### config.mk
export PLATFORM = ihp-sg13g2
export DESIGN_NAME = pcpu_run_ctrl
export DESIGN_NICKNAME = d
export VERILOG_FILES = /design/src/rtl/pcpu_run_ctrl_pkg.sv /design/src/rtl/pcpu_run_ctrl_cnt.sv /design/src/rtl/pcpu_run_ctrl.sv
export SDC_FILE = /design/constraint.sdc
export NUM_CORES = 1
export LEC_CHECK = 0
export BUFFER_PORTS_ARGS = -buffer_cell sg13g2_buf_1
export CAP_MARGIN = 20
export CORE_MARGIN = 25
export CORE_UTILIZATION = 45
export CTS_CLUSTER_DIAMETER = 30
export CTS_CLUSTER_SIZE = 8
export DETAILED_ROUTE_END_ITERATION = 10
export PLACE_DENSITY = 0.83
export SYNTH_ARGS = -nofsm -noshare
export SYNTH_HDL_FRONTEND = slang
export SYNTH_SLANG_ARGS = --single-unit
### constraint.sdc
create_clock -name clock -period 2.45 [get_ports clock]
set_input_delay 0.1225 -clock clock [delete_from_list [all_inputs] [get_ports clock]]
set_output_delay 0.1225 -clock clock [all_outputs]
set_load 0.05 [all_outputs]
### src/rtl/pcpu_run_ctrl_pkg.sv
// Shared definitions for the pipelined-CPU run controller: state encoding,
// HALT opcode, drain length and the step-length helper.
package pcpu_run_ctrl_pkg;

  typedef enum logic [2:0] {
    StIdle   = 3'd0,
    StRun    = 3'd1,
    StStep   = 3'd2,
    StPaused = 3'd3,
    StDrain  = 3'd4,
    StHalted = 3'd5
  } run_state_e;

  localparam logic [4:0] HALT_OP      = 5'b00001;
  localparam logic [3:0] DRAIN_CYCLES = 4'd4;

  // A step length of zero is treated as a single cycle.
  function automatic logic [3:0] step_len(input logic [3:0] n);
    return (n == 4'd0) ? 4'd1 : n;
  endfunction

endpackage

### src/rtl/pcpu_run_ctrl_cnt.sv
// Loadable 4-bit down-counter shared by the STEP and DRAIN phases.
module run_ctrl_cnt (
  input  logic       clock,
  input  logic       reset,
  input  logic       load,
  input  logic [3:0] load_val,
  input  logic       dec,
  output logic       is_one
);

  logic [3:0] cnt_q;
  logic [3:0] cnt_d;

  always_comb begin
    cnt_d = cnt_q;
    if (load) begin
      cnt_d = load_val;
    end else if (dec && (cnt_q != 4'd0)) begin
      cnt_d = cnt_q - 4'd1;
    end
  end

  always_ff @(posedge clock or posedge reset) begin
    if (reset) begin
      cnt_q <= 4'd0;
    end else begin
      cnt_q <= cnt_d;
    end
  end

  assign is_one = (cnt_q == 4'd1);

endmodule

### src/rtl/pcpu_run_ctrl.sv
// Run/step/stop controller for a pipelined CPU with HALT drain and an optional
// instruction-address breakpoint enabled by defining RUN_CTRL_BP_EN.
module pcpu_run_ctrl
  import pcpu_run_ctrl_pkg::*;
(
  input  logic        clock,
  input  logic        reset,
  input  logic        btn_start,
  input  logic        btn_step,
  input  logic        btn_stop,
  input  logic [3:0]  step_n,
  input  logic [7:0]  bp_addr,
  input  logic        bp_valid,
  input  logic [7:0]  i_addr,
  input  logic [15:0] i_datain,
  output logic        cpu_enable,
  output logic        cpu_start,
  output logic [2:0]  run_state,
  output logic [15:0] cycle_count,
  output logic        bp_hit
);

  run_state_e  state_q, state_d;
  logic        cpu_enable_q, cpu_enable_d;
  logic        cpu_start_q, cpu_start_d;
  logic [15:0] cycle_count_q;
  logic        cnt_load, cnt_dec, cnt_is_one;
  logic [3:0]  cnt_load_val;
  logic        halt_det, bp_match, bp_pause;

  assign halt_det = cpu_enable_q && (i_datain[15:11] == HALT_OP);

`ifdef RUN_CTRL_BP_EN
  assign bp_match = bp_valid && (i_addr == bp_addr);
`else
  assign bp_match = 1'b0;
`endif

  run_ctrl_cnt u_cnt (
    .clock    (clock),
    .reset    (reset),
    .load     (cnt_load),
    .load_val (cnt_load_val),
    .dec      (cnt_dec),
    .is_one   (cnt_is_one)
  );

  // Within RUN/STEP: stop > halt > breakpoint > step expiry.
  always_comb begin
    state_d      = state_q;
    cnt_load     = 1'b0;
    cnt_load_val = 4'd0;
    cnt_dec      = 1'b0;
    bp_pause     = 1'b0;
    unique case (state_q)
      StIdle, StPaused: begin
        if (btn_start) begin
          state_d = StRun;
        end else if (btn_step) begin
          state_d      = StStep;
          cnt_load     = 1'b1;
          cnt_load_val = step_len(step_n);
        end
      end
      StRun, StStep: begin
        if (btn_stop) begin
          state_d = StPaused;
        end else if (halt_det) begin
          state_d      = StDrain;
          cnt_load     = 1'b1;
          cnt_load_val = DRAIN_CYCLES;
        end else if (bp_match) begin
          state_d  = StPaused;
          bp_pause = 1'b1;
        end else if (state_q == StStep) begin
          cnt_dec = 1'b1;
          if (cnt_is_one) begin
            state_d = StPaused;
          end
        end
      end
      StDrain: begin
        cnt_dec = 1'b1;
        if (cnt_is_one) begin
          state_d = StHalted;
        end
      end
      StHalted: state_d = StHalted;
      default:  state_d = StIdle;
    endcase
  end

  always_comb begin
    cpu_enable_d = (state_d == StRun) || (state_d == StStep) || (state_d == StDrain);
    cpu_start_d  = ((state_q == StIdle) || (state_q == StPaused)) &&
                   ((state_d == StRun) || (state_d == StStep));
  end

  always_ff @(posedge clock or posedge reset) begin
    if (reset) begin
      state_q       <= StIdle;
      cpu_enable_q  <= 1'b0;
      cpu_start_q   <= 1'b0;
      cycle_count_q <= 16'd0;
    end else begin
      state_q      <= state_d;
      cpu_enable_q <= cpu_enable_d;
      cpu_start_q  <= cpu_start_d;
      if (cpu_enable_q && (cycle_count_q != 16'hFFFF)) begin
        cycle_count_q <= cycle_count_q + 16'd1;
      end
    end
  end

`ifdef RUN_CTRL_BP_EN
  logic bp_hit_q, bp_hit_d;

  always_comb begin
    bp_hit_d = bp_hit_q;
    if ((state_q == StPaused) && (state_d != StPaused)) begin
      bp_hit_d = 1'b0;
    end
    if (bp_pause) begin
      bp_hit_d = 1'b1;
    end
  end

  always_ff @(posedge clock or posedge reset) begin
    if (reset) begin
      bp_hit_q <= 1'b0;
    end else begin
      bp_hit_q <= bp_hit_d;
    end
  end

  assign bp_hit = bp_hit_q;

  logic unused_in;
  assign unused_in = ^i_datain[10:0];
`else
  assign bp_hit = 1'b0;

  // Breakpoint inputs have no function in this build.
  logic unused_in;
  assign unused_in = ^{bp_addr, bp_valid, i_addr, i_datain[10:0], bp_pause};
`endif

  assign cpu_enable  = cpu_enable_q;
  assign cpu_start   = cpu_start_q;
  assign run_state   = state_q;
  assign cycle_count = cycle_count_q;

endmodule

# After elaboration in Yosys (flattened, before gate mapping)
# Cells that the tools add are included.
op_classes:
  reduce_logical: 13
  div: 0
  eq_ne: 11
  bitwise_logic: 0
  shift: 0
  mul: 0
  mux: 25
  magnitude_cmp: 0
  add_sub_neg: 2
op_table:
  columns: ["op", "n"]
  rows:
  - ["two-way mux 3 bit", 9]
  - ["two-way mux 4 bit", 5]
  - ["adder 16 x 1 -> 16 bit, second input constant", 1]
  - ["inequality test 16 bit, second input constant", 1]
  - ["case mux 3 bit (4 select lines)", 1]
  - ["== test 3 x 2 -> 1 bit, second input constant", 3]
  - ["== test 3 bit, second input constant", 3]
  - ["case mux 4 bit (2 select lines)", 1]
  - ["two-way mux 1 bit", 7]
  - ["== test 3 x 1 -> 1 bit, second input constant", 2]
  - ["== test 5 x 1 -> 1 bit, second input constant", 1]
  - ["== test 4 x 1 -> 1 bit, second input constant", 1]
  - ["logical AND 1 bit", 4]
  - ["logical NOT 4 bit", 1]
  - ["case mux 1 bit (2 select lines)", 2]
  - ["nonzero test 4 bit", 1]
  - ["OR reduction 2 bit", 2]
  - ["subtractor 4 x 1 -> 4 bit, second input constant", 1]
  - ["logical NOT 3 bit", 1]
  - ["logical OR 1 bit", 3]
  - ["nonzero test 2 bit", 1]
word_totals:
  ramBits: 0
  elab_cells: 56
  latchBits: 0
  register_bits: 25
  romBits: 0
  n_memories: 0
  output_inout_bits: 22
  in_bits: 42

# Longest topological paths before layout
depth:
  ltp_word: 9
  ltp_mapped: 7
  depth_no_buf: 5

# Modules after synthesis
# Synthesis repeated with hierarchy kept, for this count alone.
unflattened:
  cells_unflattened: 145
  hier_area_um2: 2400.3
modules_own_cells:
  columns: ["module", "seq_area_each_um2", "cells_each", "area_each_um2", "n_inst"]
  rows:
  - ["pcpu_run_ctrl", 1028.8, 117, 1984.9, 1]
  - ["run_ctrl_cnt", 196.0, 28, 415.5, 1]

# Worst setup path before layout
# No wires, ideal clock.
synth_path:
  path_type: "register to register"
  startpoint: "register cycle_count_q[2], in the netlist cycle_count[2]"
  endpoint: "register cycle_count_q[14], in the netlist cycle_count[14]"
  n_path_buf: 0
  stages_incl_launch_ff: 6
  synth_period_minus_slack_ns: 1.371
  t_required_ns: 2.326
  setup_slack_ns: 1.079
  t_arrival_ns: 1.247
  setup_time_ns: 0.124
  path_cell_list: "dfrbpq_1 -> and3_1 -> nand4_1 -> nor4_2 -> and3_2 -> mux2_1"
synth_between:
  elab_chain_len: 2
  elab_cells_between_ends: 3
  cone_classes: "add/sub: 1; eq/ne: 1; reduce/logical: 1"
synth_rtl:
  columns: ["element", "line", "source"]
  rows:
  - ["start: declaration", "pcpu_run_ctrl.sv:26", "logic [15:0] cycle_count_q;"]
  - ["start signal: assignment", "pcpu_run_ctrl.sv:110", "cycle_count_q <= cycle_count_q + 16'd1;"]
  - ["branches (longest 2 deep; another with adder 16 x 1 -> 16 bit)", null, null]
# Several ways; the timed one is not identified.
# A chain may end at the register's enable or synchronous reset.

# Final worst setup path
# Ends and elaborated chain as after synthesis.

==> run metrics <==
status=finished clean; worst min path class=input pin to register; P per Cell Area=511 nW/um2; Worst-Margin Slew=0.320 ns; first-pass GRT wire length=7.63 mm; Synth top area share=0.477; antenna violations before repair=0; final worst slack=1.14 ns; Yosys reg bits=25; Max Cap Viol=0; CTS sink count=25; CTS buffer count=5; area grow syn2layout=13.0%; DR vias=1189; number of iterations in the first detailed-routing pass=4; hold_buf cts=0; Final #Nets=242; post-DP HPWL=3.76 mm; Slew Limit Fails=0; Post-synth top flop=dfrbpq_1; Clk Tree Root Cell=buf_4; most common cell after layout, fill and taps aside=buf_1; Antenna Diode Count=0; Critical Path Start Type=register; fraction of layout cells with a size suffix above 1=0.0498; Core Area=5380 um2; Placer Congestion=0.539; Die Width=126 um; CTS Buffer Depth=2; final setup vio count=0; Well Taps=0; largest net degree at the start of global routing=9; Max H-tree Level=2; hold depth=3; final worst path period need=1.31 ns; Mapped Nets=199; drt total wl=4.69 mm; fmax=0.762 GHz; WL per Instance=23.3 um; crit path kind=register to register; Place WS=1.16 ns; post-CTS sizing=0; DR vias/cell=5.92; Starting Density=0.477; Post-Synthesis Cells=157; placed cell count=193; Die H=126 um; RSZ-0062 raised after global routing=no; Worst-Skew Late Latency=0.19 ns; GRT overflow=0; PortBufs=34; gr usage total=0.0428; Peak supply drop=2.55 mV; leading area contributor after synthesis=dfrbpq_1; sequential element share of the synthesized area=0.477; top-level port count=64; Avg Cell Area, Syn=16.4 um2; ANT nets after route=0; synth top area cells=dfrbpq_1, xnor2_1, nand2_1, and3_1, a21oi_1; # rows=19; Synth Cell Area=2570 um2; R2R depth=5; fin crit share=0.535; # Post-CTS Setup Buffers=0; Clock Skew=0.00324 ns; number of synthesis warnings=1; max-fanout violation count=0; CTS clk-pin slew, worst paths=0.05 ns; final non-filler cell total=201; final hold slack=0.101 ns; P_leak=0.162 uW; Iter 0 DRT Violations=53; CP required=2.52 ns; setup_tns=0 ns; DRC viols=0; number of global-route vias before repair=1209; Yosys cell types=33; CTS tree=built; commonest cells after routing, fill and taps aside=buf_1, dfrbpq_1, nand2_1, inv_1; Crit Path Max Fanout=5; CP endpoint kind=register; placed cell areas=2810 um2; Final Hold Fails=0; Die Area=15800 um2; final instance area=2900 um2; Worst EP arrival=1.39 ns; relative slew slack=0.872
[critical path: stages (launching register included)]
cell      delay (ns)
dfrbpq_1        0.23
and3_1          0.16
nand4_1         0.21
nor4_2          0.22
and3_2          0.21
mux2_1          0.16
[routing by layer]
metal,vias to the layer above,track usage,wire [um]
Metal1,662,-,-
Metal2,498,0.107,2380
Metal3,27,0.0683,2210
Metal4,2,0,94
Metal5,-,0,6
[area by class of cell]
class	count	area, um2
Multi-Input combinational cell	117	1230
Inverter	9	49.0
Fill cell	327	2480
Clock buffer	5	72.6
Clock inverter	3	16.3
Timing Repair Buffer	41	298
Sequential cell	25	1220
Tie cell	1	7.26
[cells in the mapped netlist, types with 2 or more instances]
cell type  count
and2_1         3
nand4_1        3
inv_1          9
and3_1         6
nor2_1         9
buf_4          2
o21ai_1        8
or2_1          3
buf_1          2
or4_1          2
a21o_1         3
dfrbpq_1      25
nor3_1         8
a21oi_1        8
a22oi_1        5
xnor2_1        9
nand3_1        6
nor2b_1        4
nand2_1       14
and4_1         2
xor2_1         3
nor4_1         3
a221oi_1       4
nand2b_1       7
[registers in the layout (all words and copies together) (netlist names)]
| signal | flops |
|---|---|
| cycle_count | 16 |
| u_cnt.cnt_q | 4 |
| run_state | 3 |
| cpu_start | 1 |
| cpu_enable | 1 |
[final timing paths]
kind / start / endpoint / slack, ns
worst max register to register: cycle_count[2] / cycle_count[14] / 1.14
worst min-delay path: step_n[3] / u_cnt.cnt_q[3] / 0.10
worst min register to register: cycle_count[4] / cycle_count[4] / 0.30
min in group asynchronous: reset / cycle_count[15] / 0.18
worst max-delay path: cycle_count[2] / cycle_count[14] / 1.14
max in group asynchronous: reset / cycle_count[0] / 1.74
[power by group]
part	switching, uW	internal [uW]
combinational	330	177
clock	83.4	79.0
sequential	89.6	725
[per-stage QoR]
stage | total power (uW) | utilization
6_report | 1480 | 0.539
5_1_grt | 1570 | 0.539
4_1_cts | 1490 | 0.539
3_5_place_dp | 1330 | 0.523
3_3_place_gp | 1320 | 0.523
2_1_floorplan | 1210 | -
[cell families after synthesis]
| family | after synthesis | synth area share |
|---|---|---|
| simple gates | 74 | 0.277 |
| xor+xnor | 12 | 0.0678 |
| mux | 2 | 0.0148 |
| flops | 25 | 0.477 |
| other cells | 1 | 0.00283 |
| buf+inv | 14 | 0.0396 |
| compound gates | 29 | 0.121 |
Power figures use the tool's default switching activity.
